[src/rtl/edabk_uart_pkg.sv]
// Shared UART definitions for the transmitter and receiver controllers.
//   tx_state_e      : frame sequencer states
//   calc_tick_div   : bclk cycles per oversample tick, rounded to nearest
//   calc_baud_width : width of the tick counter for a given tick divider
package edabk_uart_pkg;

    typedef enum logic [2:0] {IDLE, START, DATA, PARITY, STOP} tx_state_e;

    function automatic int calc_tick_div(int clk_freq, int clk_div, int baudrate);
        longint num;
        longint den;
        num = longint'(clk_freq) * 64'sd2;
        den = longint'(clk_div) * longint'(baudrate);
        // (2*f/d + 1)/2 rounds to nearest without floating point
        return int'((num / den + 64'sd1) / 64'sd2);
    endfunction

    function automatic int calc_baud_width(int tick_div);
        return $clog2(tick_div) + 1;
    endfunction

endpackage

[src/rtl/edabk_baud_tick_gen.sv]
// Oversample tick generator: counts bclk cycles 0..TICK_DIV-1 and flags the
// wrap cycle. Shared by the TX and RX controllers.
//   bclk    in  clock
//   reset_n in  asynchronous reset, active low
//   clr     in  restart the count (frame start alignment)
//   tick    out high on the last cycle of each tick period
module edabk_baud_tick_gen #(
    parameter int TICK_DIV   = 1,
    parameter int BAUD_WIDTH = 1
) (
    input  logic bclk,
    input  logic reset_n,
    input  logic clr,
    output logic tick
);

    localparam logic [BAUD_WIDTH-1:0] LAST = BAUD_WIDTH'(TICK_DIV - 1);

    logic [BAUD_WIDTH-1:0] cnt;

    assign tick = (cnt == LAST);

    always_ff @(posedge bclk or negedge reset_n) begin
        if (!reset_n)          cnt <= '0;
        else if (clr || tick)  cnt <= '0;
        else                   cnt <= cnt + BAUD_WIDTH'(1);
    end

endmodule

[src/rtl/edabk_transmitter_controller.sv]
// UART TX sequencer: takes one word per valid/ready handshake and serialises
// start, data (LSB first), optional parity and stop bit(s) onto tx_o.
//   bclk, reset_n         clock, async active-low reset
//   tx_valid/tx_data      word offered by the host, tx_ready accepts it
//   parity_en, parity_odd parity control, sampled at accept
//   tx_busy               frame in progress
//   tx_done               one-cycle pulse when the frame has completed
//   tx_o                  registered serial line, idle high
`ifndef CFG_CLK_FREQ
`define CFG_CLK_FREQ 50_000_000
`endif
`ifndef CFG_CLK_DIV
`define CFG_CLK_DIV 16
`endif
`ifndef CFG_BAUDRATE
`define CFG_BAUDRATE 115200
`endif
`ifndef CFG_DATA_WIDTH
`define CFG_DATA_WIDTH 8
`endif

module edabk_transmitter_controller
    import edabk_uart_pkg::*;
#(
    parameter int CLK_FREQ   = `CFG_CLK_FREQ,
    parameter int CLK_DIV    = `CFG_CLK_DIV,
    parameter int BAUDRATE   = `CFG_BAUDRATE,
    parameter int DATA_WIDTH = `CFG_DATA_WIDTH,
    parameter int STOP_BITS  = 1,
    parameter int TICK_DIV   = calc_tick_div(CLK_FREQ, CLK_DIV, BAUDRATE),
    parameter int BAUD_WIDTH = calc_baud_width(TICK_DIV)
) (
    input  logic                  bclk,
    input  logic                  reset_n,
    input  logic                  tx_valid,
    input  logic [DATA_WIDTH-1:0] tx_data,
    output logic                  tx_ready,
    input  logic                  parity_en,
    input  logic                  parity_odd,
    output logic                  tx_busy,
    output logic                  tx_done,
    output logic                  tx_o
);

    if (TICK_DIV < 1) begin : g_bad_tick
        $error("TICK_DIV must be at least 1");
    end
    if (DATA_WIDTH < 5 || DATA_WIDTH > 9) begin : g_bad_width
        $error("DATA_WIDTH must be 5..9");
    end
    if (STOP_BITS < 1 || STOP_BITS > 2) begin : g_bad_stop
        $error("STOP_BITS must be 1 or 2");
    end

    localparam int BIT_W = $clog2(DATA_WIDTH + 1);
    localparam int OS_W  = (CLK_DIV > 1) ? $clog2(CLK_DIV) : 1;

    localparam logic [BIT_W-1:0] LAST_DATA = BIT_W'(DATA_WIDTH - 1);
    localparam logic [BIT_W-1:0] LAST_STOP = BIT_W'(STOP_BITS - 1);
    localparam logic [OS_W-1:0]  LAST_OS   = OS_W'(CLK_DIV - 1);

    tx_state_e             state;
    logic [DATA_WIDTH-1:0] shreg;
    logic                  par_en;
    logic                  par_bit;
    logic [OS_W-1:0]       os_cnt;
    logic [BIT_W-1:0]      bit_cnt;
    logic                  tick;
    logic                  accept;

    assign tx_ready = (state == IDLE);
    assign tx_busy  = (state != IDLE);
    assign accept   = tx_valid && tx_ready;

    // Restart the tick phase on accept so every bit is exactly
    // TICK_DIV*CLK_DIV cycles measured from the accept edge.
    edabk_baud_tick_gen #(
        .TICK_DIV   (TICK_DIV),
        .BAUD_WIDTH (BAUD_WIDTH)
    ) u_tick (
        .bclk    (bclk),
        .reset_n (reset_n),
        .clr     (accept),
        .tick    (tick)
    );

    // tx_o is driven with the value of the state being entered, so the line
    // changes on the same edge as the state and no output mux is needed.
    always_ff @(posedge bclk or negedge reset_n) begin
        if (!reset_n) begin
            state   <= IDLE;
            shreg   <= '0;
            par_en  <= 1'b0;
            par_bit <= 1'b0;
            os_cnt  <= '0;
            bit_cnt <= '0;
            tx_o    <= 1'b1;
            tx_done <= 1'b0;
        end else begin
            tx_done <= 1'b0;
            if (accept) begin
                state   <= START;
                shreg   <= tx_data;
                par_en  <= parity_en;
                // even: bit makes the ones count even; odd inverts it
                par_bit <= (^tx_data) ^ parity_odd;
                os_cnt  <= '0;
                bit_cnt <= '0;
                tx_o    <= 1'b0;
            end else if (tx_busy && tick) begin
                if (os_cnt != LAST_OS) begin
                    os_cnt <= os_cnt + OS_W'(1);
                end else begin
                    os_cnt <= '0;
                    case (state)
                        START: begin
                            state   <= DATA;
                            bit_cnt <= '0;
                            tx_o    <= shreg[0];
                        end
                        DATA: begin
                            if (bit_cnt == LAST_DATA) begin
                                state   <= par_en ? PARITY : STOP;
                                bit_cnt <= '0;
                                tx_o    <= par_en ? par_bit : 1'b1;
                            end else begin
                                bit_cnt <= bit_cnt + BIT_W'(1);
                                shreg   <= shreg >> 1;
                                tx_o    <= shreg[1];
                            end
                        end
                        PARITY: begin
                            state   <= STOP;
                            bit_cnt <= '0;
                            tx_o    <= 1'b1;
                        end
                        STOP: begin
                            if (bit_cnt == LAST_STOP) begin
                                state   <= IDLE;
                                bit_cnt <= '0;
                                tx_done <= 1'b1;
                            end else begin
                                bit_cnt <= bit_cnt + BIT_W'(1);
                            end
                            tx_o <= 1'b1;
                        end
                        default: begin
                            state <= IDLE;
                            tx_o  <= 1'b1;
                        end
                    endcase
                end
            end
        end
    end

endmodule
[config.mk]
export PLATFORM = asap7
export DESIGN_NAME = edabk_transmitter_controller
export DESIGN_NICKNAME = d
export VERILOG_FILES = /design/src/rtl/edabk_uart_pkg.sv /design/src/rtl/edabk_baud_tick_gen.sv /design/src/rtl/edabk_transmitter_controller.sv
export SDC_FILE = /design/constraint.sdc
export NUM_CORES = 1
export LEC_CHECK = 0
export BUFFER_PORTS_ARGS = -buffer_cell BUFx2_ASAP7_75t_R
export CELL_PAD_IN_SITES_DETAIL_PLACEMENT = 1
export CELL_PAD_IN_SITES_GLOBAL_PLACEMENT = 2
export CORE_MARGIN = 2.5
export CORE_UTILIZATION = 25
export CORNER = BC
export CTS_BUF_LIST = BUFx8_ASAP7_75t_R
export CTS_CLUSTER_DIAMETER = 20
export DETAILED_ROUTE_END_ITERATION = 10
export GPL_ROUTABILITY_DRIVEN = 0
export PLACE_DENSITY_LB_ADDON = 0.15
export SYNTH_ARGS = -nofsm -noshare
export SYNTH_HDL_FRONTEND = slang
export SYNTH_SLANG_ARGS = --single-unit
[constraint.sdc]
# times in ps, capacitances in fF
create_clock -name bclk -period 250 [get_ports bclk]
set_clock_uncertainty 20 [all_clocks]
set_input_delay 37.5 -clock bclk [delete_from_list [all_inputs] [get_ports bclk]]
set_output_delay 37.5 -clock bclk [all_outputs]
set_load 10 [all_outputs]
==> results of run 1 <==
==> final timing paths <==
kind	from	endpoint	slack, ps
hold / removal	parity_en	par_en	6
hold reg to reg	shreg[5]	shreg[5]	19
setup / recovery	state[1]	tx_busy	17
setup reg to reg	os_cnt[2]	bit_cnt[3]	20
max in group asynchronous	reset_n	state[1]	160
min in group asynchronous	reset_n	tx_o	11
==> flip-flops by register name, summed over array words and instances (netlist names) <==
signal and count:
bit_cnt 4, os_cnt 4, par_bit 1, par_en 1, shreg 8, state 3, tx_done 1, tx_o 1
u_tick.cnt 6
==> cell usage in the layout, fill, tap and decap left out, types with 4 or more instances in the layout <==
cell type and count:
AO32x1 11, BUFx2 21, AND2x2 8, XNOR2x2 7, NAND2x1 8, OA21x2 8
OR3x1 8, TIEHIx1 29, BUFx3 15, NOR2x1 4, INVx1 26, XOR2x2 4
OAI21x1 5, OR4x1 4, BUFx8 6, DFFASRHQNx1 29, AND3x1 11, AO21x1 5
AOI21x1 12
==> cell usage after synthesis (2+ instances only) <==
library cell / count
DFFASRHQNx1: 29
INVx1: 26
AOI21x1: 12
AND3x1: 11
AO32x1: 11
AND2x2: 8
NAND2x1: 8
OA21x2: 8
OR3x1: 8
XNOR2x2: 7
BUFx2: 6
AO21x1: 5
OAI21x1: 5
NOR2x1: 4
OR4x1: 4
XOR2x2: 4
AND4x1: 3
AO22x1: 3
OR2x2: 3
AND5x1: 2
OR5x1: 2
==> per-stage QoR <==
step                total power, mW  instance area [um^2]  setup WS (ps)
detailed placement            0.157                  30.3           22.1
floorplan                     0.145                  26.2           22.4
global route                  0.352                  31.9           9.26
finish                        0.341                  31.9           16.8
CTS                           0.344                  31.8           15.6
global placement              0.156                  30.3           24.3
==> report_power, final <==
part,switching [mW],internal [mW],total (mW)
Sequential,0,0.120,0.120
Combinational,0.0169,0.0188,0.0357
Clock,0.0729,0.113,0.185
==> worst max-delay path, cell delays in order (launching register included) <==
cell and delay [ps]:
DFFASRHQNx1 57, AND3x1 27, BUFx3 21, INVx1 7, BUFx2 25
==> kinds of logic after synthesis <==
logic type      Yosys count  share of synthesized area
compound gates           47                      0.218
xor+xnor                 11                     0.0707
buf+inv                  32                     0.0631
flops                    29                      0.441
other cells               1                    0.00175
simple gates             55                      0.206
==> per-layer routing <==
layer / part of all wire / vias up
M1: - / 716
M2: 0.43 / 1055
M3: 0.46 / 52
M4: 0.087 / 10
M5: 0.015 / 0
M6: 0 / 0
M7: 0 / -
==> cell type report <==
class,instances,share of cell area
tie,29,0.0398
clock inverter,2,0.00503
tap,72,0.0658
multi-input combinational,113,0.387
timing repair buffer,36,0.0892
clock buffer,6,0.0329
sequential,29,0.345
inverter,26,0.0357
==> repair_timing <==
action | CTS | global route
endpoints found under the hold margin | 13 | 1
setup buffers | 0 | 0
gates resized for setup | 0 | 0
hold buffers | 4 | 1
==> reports/results.env, run 1 <==
OUTCOME='complete, no violations'
NUM_VIAS=1833
GRT_PASS1_VIAS=1737
TIMING.CRITICAL_PATH.TO_TYPE='output port'
ANT_NETS=0
M2_USAGE=0.0711
CTS.CLK_SLEW.WORST_PATHS_PS=11
CLOCK_SINKS=29
MAXCLOCKFREQUENCY_GHz=4.29
P_PER_AREA_mW_PER_MM2=10700
FINAL_MIN_PERIOD_OVER_CLOCK_PERIOD=0.933
SYNTH_AREA_UM2=24.9
CTSROOTBUFFERMASTER='BUFx8'
TIMING.SLEW.HEADROOM=0.807
ROW_COUNT=36
DIE_WIDTH_UM=15.0
PERIOD_NEEDED_PS=233
CRIT_REQUIRED_PS=193
MULTI_INPUT_COMB_AREA_UM2=12.3
NUM_IO_PINS=17
CORE_UM2=96.6
NUM-NETS-FINAL=253
YOSYS_MOST_USED_DFF='DFFASRHQNx1'
SYNTH_AREA_PER_CELL_UM2=0.143
RSZ0062_AT_GRT='no'
DETAILEDROUTE.FIRSTITERATIONVIOLATIONS=51
LAYOUT-DRIVE-GT1-SHARE=0.320
ROUTE.DETAILED.DRC=0
LARGEST_NET_DEGREE_AT_THE_START_OF_GLOBAL_ROUTING=18
SYNTH_ASYNC_SR_FLOP_SHARE=1.00
ACCUMULATED_NEGATIVE_SETUP_SLACK_PS=0
CTS_MAX_PATH_BUFFERS=2
LAYOUT-AREA-OVERHEAD-VS-SYNTH_PCT=27.8
DESIGN.DIE.AREA_UM2=225
INITIAL_CORE_UTIL=0.258
WL_PER_CELL_UM=1.87
M2_LENGTH_UM=252
HOLD-WORST-SLACK_PS=5.74
FINAL_CORE_UTILIZATION=0.330
GLOBAL_ROUTE.USAGE.M3=0.0604
FINAL.FILL_COUNT=578
DR_WL_M4_UM=51
TIGHTESTPINTRANSITION_PS=61.8
CTS_TREE='built'
POWER.STATIC_LEAKAGE_nW=18.4
DRT_PRE_ANTENNA_ITERS=2
SYNTH-SEQ-CELLS=29
CP-START-KIND='flop'
SETUP_VIOLATIONS=0
WORSTSKEWPAIRLATENCY_PS=37
YOSYSWARNINGS=1
FINALHOLDVIOLCOUNT=0
CTS-BUFFERS-INSERTED=5
SLEW_VIOL_FINAL=0
TOP_CELL_TYPE_BY_TOTAL_AREA_AFTER_SYNTHESIS='DFFASRHQNx1'
POST-SYNTH-TOP-AREA-FRACTION=0.441
MAX-CAP-VIOLATIONS=0
FINAL_STANDARD_CELL_COUNT_WITH_TAPS_INCLUDED_AND_FILLERS_EXCLUDED=313
ANTENNA-DIODE-COUNT=0
GRT_OVERFLOW=0
SYNTH_AREA_LEADERS='DFFASRHQNx1, AOI21x1, AO32x1, INVx1, XNOR2x2'
GRT_MOST_USED_LAYER='M2'
HPWL_UM=453
IO_BUFFER_COUNT=16
WIRE_LENGTH_OF_THE_FIRST_GLOBAL_ROUTING_PASS_UM=929
SEQ_AREA_FRAC_SYNTH=0.441
CRITICAL_PATH_PEAK_FANOUT=11
TIMING.CRITICAL_PATH.ARRIVAL_PS=176
DISTINCT_CELLS_SYNTH=27
WORST_R2R_PATH_DEPTH=5
POST_DRT_VIA_CELL_RATIO=5.86
CTS.HTREE.LEVELS=2
IRDROPWORSTVDD_mV=2.70
GRT_UTIL_ALL_LAYERS=0.0326
PLACED_CELLS=300
CLASS_OF_THE_MOST_CRITICAL_SETUP_PATH='reg -> out'
ROUTED-WL-M3_UM=272
HOLD_CLASS='in -> reg'
TIMING.HOLD.WORST_PATH_DEPTH=3
DIE_Y_UM=15.0
FF_LATCH_AREA_UM2=11.0
SYNTHCELLS=175
GRT_UTIL_M4=0.0194
WIRELENGTH_UM=585
(Power assumes the default switching activity.)
==> run 2, diff against run 1 <==
Settings changed: RECOVER_POWER set to 100, SKIP_CTS_REPAIR_TIMING set to 1.
==> run 2 against run 1 <==
Final cell count fell by 0.32%. Critical path depth unchanged. Final area down 0.64%. Count of clock-buffer cells in the layout did not move. Via count about the same. Sequential share of layout area is 0.22 points higher. Clock power about the same. Sequential power is essentially flat. Wire length fell by 0.34%. Combinational power down 1%. Setup slack lost 0.063 ps. Power barely moved.
==> reports/results.env, run 2 (synthesis results as in run 1) <==
DIE_Y_UM=15.0
IO_BUFFER_COUNT=16
GRT_UTIL_ALL_LAYERS=0.0319
LEADING_CELL_TYPES_IN_THE_LAYOUT_FILL_AND_TAPS_EXCLUDED='DFFASRHQNx1, TIEHIx1, BUFx2, INVx1, AOI21x1'
RSZ0062_AT_GRT='no'
CTS_MAX_PATH_BUFFERS=2
TIMING.CRITICAL_PATH.TO_TYPE='output port'
ROUTE.DETAILED.DRC=0
SLEW_VIOL_FINAL=0
POWER_INTERNAL_mW=0.251
CTS.HTREE.LEVELS=2
GRT_PASS1_VIAS=1710
DETAILED_PLACE.AREA_UM2=30.3
WORSTSKEWPAIRLATENCY_PS=37
MAXCLOCKFREQUENCY_GHz=4.29
M2_USAGE=0.0705
HOLD_CLASS='in -> async'
CTSROOTBUFFERMASTER='BUFx8'
ROW_COUNT=36
INITIAL_CORE_UTIL=0.258
P_COMB_FRAC=0.103
CTS_TREE='built'
POWER_FRAC_CLOCK=0.545
FIN_AREA_UM2=31.7
ANTENNA-DIODE-COUNT=0
CLASS_OF_THE_MOST_CRITICAL_SETUP_PATH='reg -> out'
FINALHOLDVIOLCOUNT=0
DIE_WIDTH_UM=15.0
CRIT_REQUIRED_PS=193
TIMING.SLEW.HEADROOM=0.807
OUTCOME='complete, no violations'
HPWL_UM=453
NUM_VIAS=1832
GRT_OVERFLOW=0
LARGEST_NET_DEGREE_AT_THE_START_OF_GLOBAL_ROUTING=18
MAX_REG_FLOPS=8
IRDROPWORSTVDD_mV=2.69
NUM-NETS-FINAL=252
GLOBAL_ROUTE.USAGE.M3=0.0580
CTS.CLK_SLEW.WORST_PATHS_PS=12
ANT_NETS=0
GRT_MOST_USED_LAYER='M2'
MAX_FLOP_REGISTER='shreg'
WIRELENGTH_UM=583
P_SWITCHING_mW=0.0900
LAYOUT-DRIVE-GT1-SHARE=0.317
WL_PER_CELL_UM=1.87
TIGHTESTPINTRANSITION_PS=61.8
GRT_UTIL_M4=0.0192
SETUP_VIOLATIONS=0
ACCUMULATED_NEGATIVE_SETUP_SLACK_PS=0
CRITICAL_PATH_PEAK_FANOUT=11
DETAILEDROUTE.FIRSTITERATIONVIOLATIONS=54
DESIGN.DIE.AREA_UM2=225
P_SW_FRAC=0.264
CTS-BUFFERS-INSERTED=5
LARGEST_REGISTERS='shreg x8, u_tick.cnt x6'
CP-START-KIND='flop'
SEQ_POWER_SHARE=0.351
CORE_UM2=96.6
NUM_IO_PINS=17
PERIOD_NEEDED_PS=233
FINAL_MIN_PERIOD_OVER_CLOCK_PERIOD=0.933
WIRE_LENGTH_OF_THE_FIRST_GLOBAL_ROUTING_PASS_UM=911
TOTALPOWERFINAL_mW=0.341
P_PER_AREA_mW_PER_MM2=10800
POWER.STATIC_LEAKAGE_nW=18.0
MAX-CAP-VIOLATIONS=0
LAYOUT-AREA-OVERHEAD-VS-SYNTH_PCT=27.0
TIMING.CRITICAL_PATH.ARRIVAL_PS=176
POST_DRT_VIA_CELL_RATIO=5.87
CLOCK_SINKS=29
DRT_PRE_ANTENNA_ITERS=2
## run 2: cell count changes in the layout (fill, tap and decap cells not counted), sizes merged
cell  previous run  this run
BUF             42        41
## run 2: critical path, stage by stage, from the launching register on
cell and delay, ps:
DFFASRHQNx1 57, AND3x1 27, BUFx3 21, INVx1 7, BUFx2 25
## run 2: layout make-up
class                      count  area [um^2]
clock buffer                   6         1.05
clock inverter                 2        0.160
fill                         574         64.9
inverter                      26         1.14
multi-input combinational    113         12.3
sequential                    29         11.0
tap                           72         2.10
tie                           29         1.27
timing repair buffer          35         2.64
## run 2: power by group through the flow
stage	registers (mW)	clock network [mW]	logic (mW)
2_1_floorplan	0.122	0	0.0227
3_3_place_gp	0.122	0	0.0341
3_5_place_dp	0.122	0	0.0342
4_1_cts	0.120	0.189	0.0342
5_1_grt	0.120	0.195	0.0373
6_report	0.120	0.186	0.0352
## run 2: worst paths after layout
check | startpoint | end | slack (ps) | cells after the start
hold reg to reg | shreg[5] | shreg[5] | 19 | 1
max in group asynchronous | reset_n | state[1] | 155 | 4
setup / recovery | state[1] | tx_busy | 17 | 4
setup reg to reg | os_cnt[2] | bit_cnt[3] | 20 | 5
hold / removal | reset_n | u_tick.cnt[3] | 5 | 3
min in group bclk | parity_en | par_en | 6 | 3
## run 2: stage by stage
stage | cells | worst slack, ps | hold WS, ps | util
after global routing | 312 | 9.66 | 5.26 | 0.328
after detailed placement | 300 | 22.1 | 18.6 | 0.314
final | 312 | 16.7 | 4.82 | 0.328
after global placement | 300 | 24.3 | 18.1 | 0.314
after floorplan | 203 | 22.4 | -8.29 | -
after CTS | 308 | 15.6 | -13.5 | 0.326
## run 2: per-layer routing
metal  wire, um  share of wire
M6            0              0
M4           53          0.091
M3          270           0.46
M5            9          0.015
M7            0              0
M2          250           0.43
==> run 3, diff against run 2 <==
Settings changed: ABC_AREA set to 1.
==> run 3 against run 2 <==
The flow now finishes with violations (hold timing). Synthesized cell count increased by 25%. Final area rose by 10%. Global-route usage decreased by 0.26 points. Setup slack worse by 4.8 ps. Die area grew 11%. Utilization fell by 1.9 points. Wire length decreased by 1.9%. Count of clock-buffer cells in the layout unchanged. Register-to-register slack worse by 8 ps. First-iteration DRC count down 61%. Final cell count grew 12%. Worst hold slack worse by 7.3 ps. Largest power group is now combinational logic.
==> reports/results.env, run 3 <==
HOLD_CLASS='in -> async'
DETAILEDROUTE.FIRSTITERATIONVIOLATIONS=21
RSZ0062_AT_GRT='no'
CTS_TREE='built'
OUTCOME='finished with violations'
WIRE_LENGTH_OF_THE_FIRST_GLOBAL_ROUTING_PASS_UM=951
HOLD-WORST-SLACK_PS=-2.52
DRT_PRE_ANTENNA_ITERS=2
NUM-NETS-FINAL=285
SLEW_VIOL_FINAL=0
SYNTHCELLS=218
LEADING_CELL_TYPES_IN_THE_LAYOUT_FILL_AND_TAPS_EXCLUDED='INVx1, NAND2x1, DFFASRHQNx1, TIEHIx1, OAI21x1'
ANTENNA-DIODE-COUNT=0
FF_LATCH_AREA_UM2=11.0
NUM_IO_PINS=17
MOST_COMMON_CELL_AFTER_LAYOUT_FILL_AND_TAPS_ASIDE='INVx1'
WIRELENGTH_UM=572
CTSROOTBUFFERMASTER='BUFx8'
CORE_UM2=113
DESIGN.DIE.AREA_UM2=250
MAXCLOCKFREQUENCY_GHz=4.20
SYNTH_ASYNC_SR_FLOP_SHARE=1.00
ACCUMULATED_NEGATIVE_SETUP_SLACK_PS=0
CTS_MAX_PATH_BUFFERS=2
CLASS_OF_THE_MOST_CRITICAL_SETUP_PATH='reg -> reg'
NUM_VIAS=1885
FINALHOLDVIOLCOUNT=10
VIOLATIONS='hold timing'
GRT_UTIL_ALL_LAYERS=0.0293
DIE_WIDTH_UM=15.8
NETLIST_TOP_CELLS_COUNT='INVx1, NAND2x1, DFFASRHQNx1'
WORST_R2R_START='state[1]'
TIGHTESTPINTRANSITION_PS=106
P_PER_AREA_mW_PER_MM2=29700
CRITICAL_PATH_PEAK_FANOUT=18
MULTI_INPUT_COMB_AREA_UM2=15.9
ROUTE.DETAILED.DRC=0
DIE_Y_UM=15.8
GRT_PASS1_VIAS=1970
HPWL_UM=453
POST-SYNTH-TOP-AREA-FRACTION=0.377
MAX_REG_FLOPS=8
POST_DRT_VIA_CELL_RATIO=5.39
SYNTH_AREA_UM2=29.1
CTS-BUFFERS-INSERTED=5
SEQ_POWER_SHARE=0.263
DISTINCT_CELLS_SYNTH=28
SYNTH-SEQ-CELLS=29
ROW_COUNT=39
P_COMB_FRAC=0.571
POWER.STATIC_LEAKAGE_nW=16.8
LARGEST_NET_DEGREE_AT_THE_START_OF_GLOBAL_ROUTING=30
TOP_CELL_TYPE_BY_TOTAL_AREA_AFTER_SYNTHESIS='DFFASRHQNx1'
IRDROPWORSTVDD_mV=6.96
YOSYSWARNINGS=1
FINAL_STANDARD_CELL_COUNT_WITH_TAPS_INCLUDED_AND_FILLERS_EXCLUDED=350
CTS.CLK_SLEW.WORST_PATHS_PS=10
POWER_FRAC_CLOCK=0.166
WORST_R2R_PATH_DEPTH=8
PLACED_CELLS=342
P_SW_FRAC=0.480
CTS.HTREE.LEVELS=2
SETUP_VIOLATIONS=0
FINAL.FILL_COUNT=655
ANT_NETS=0
MAX_FLOP_REGISTER='shreg'
CLOCK_SINKS=29
REGTOREGENDPOINT='shreg[4]'
TIMING.CRITICAL_PATH.TO_TYPE='flop'
FINAL_MIN_PERIOD_OVER_CLOCK_PERIOD=0.952
TIMING.SLEW.HEADROOM=0.670
LAYOUT-DRIVE-GT1-SHARE=0.213
GRT_OVERFLOW=0
LAYOUT-AREA-OVERHEAD-VS-SYNTH_PCT=20.0
SYNTH_AREA_PER_CELL_UM2=0.134
INITIAL_CORE_UTIL=0.258
LARGEST_REGISTERS='shreg x8, u_tick.cnt x6'
REG2REG_SLACK_PS=12
SEQ_AREA_FRAC_SYNTH=0.377
WL_PER_CELL_UM=1.63
CP-START-KIND='flop'
WORSTSKEWPAIRLATENCY_PS=36
PERIOD_NEEDED_PS=238
SYNTH_AREA_LEADERS='DFFASRHQNx1, OAI21x1, NAND2x1, NOR2x1, INVx1'
POWER_INTERNAL_mW=0.539
TOP_COUNT_CELL_POST_SYNTH='INVx1'
TIMING.CRITICAL_PATH.ARRIVAL_PS=239
YOSYS_MOST_USED_DFF='DFFASRHQNx1'
MAX-CAP-VIOLATIONS=0
IO_BUFFER_COUNT=16
CRIT_REQUIRED_PS=251
P_SWITCHING_mW=0.498
-- run 3: changes by cell type after synthesis, moves of 8 or more --
| cell | before | now |
|---|---|---|
| OR3x1 | 8 | 0 |
| INVx1 | 26 | 34 |
| NOR2x1 | 4 | 22 |
| AO32x1 | 11 | 0 |
| NAND2x1 | 8 | 31 |
| OAI21x1 | 5 | 26 |
-- run 3: critical path, cell delays in order, from the launching register on --
cell	delay [ps]
DFFASRHQNx1	48
AND3x2	34
NAND2x2	19
INVx8	15
AOI21x1	12
BUFx3	23
NOR2x1	18
INVx3	15
OAI21x1	11
-- run 3: power by group through the flow --
stage                     sequential, mW  combinational [mW]  clock [mW]
final                              0.273               0.592       0.172
after global placement             0.277               0.605           0
after CTS                          0.274               0.606       0.176
after global routing               0.278               0.627       0.180
after detailed placement           0.277               0.604           0
after floorplan                    0.273               0.533           0
-- run 3: how the worst max path moves through the flow --
stage | start | end | cells past startpoint
floorplan | state[2] | state[2] | 8
global placement | state[1] | state[1] | 8
detailed placement | state[1] | state[1] | 8
CTS | state[1] | state[1] | 8
global route | state[1] | shreg[5] | 8
finish | state[1] | shreg[4] | 8
-- run 3: cell type report --
class | count | area share
multi-input combinational | 148 | 0.455
sequential | 29 | 0.314
tap | 78 | 0.0650
inverter | 37 | 0.0504
timing repair buffer | 22 | 0.0475
tie | 29 | 0.0363
clock buffer | 6 | 0.0300
clock inverter | 1 | 0.00125
-- run 3: kinds of logic (layout without fill, tap and decap cells) --
family          after synthesis  in the layout  synth area share
buf+inv                      40             66            0.0730
flops                        29             29             0.377
other cells                   1             29           0.00150
simple gates                 84             84             0.285
compound gates               54             54             0.208
xor+xnor                     10             10            0.0550
-- run 3: per-layer routing --
metal	vias up	global-route usage	wire [um]
M7	-	0	0
M6	0	0	0
M5	0	0.00964	25
M4	16	0.00963	21
M3	32	0.0590	284
M2	1064	0.0639	241
M1	773	-	-
-- run 3: metrics by stage --
stage	total power, mW	util	area, um^2	worst slack [ps]
6_report	1.04	0.309	35.0	11.9
5_1_grt	1.08	0.309	35.0	4.65
4_1_cts	1.06	0.309	35.0	17.3
3_5_place_dp	0.881	0.299	33.9	18.2
3_3_place_gp	0.882	0.299	33.9	18.7
2_1_floorplan	0.806	-	30.4	2.25
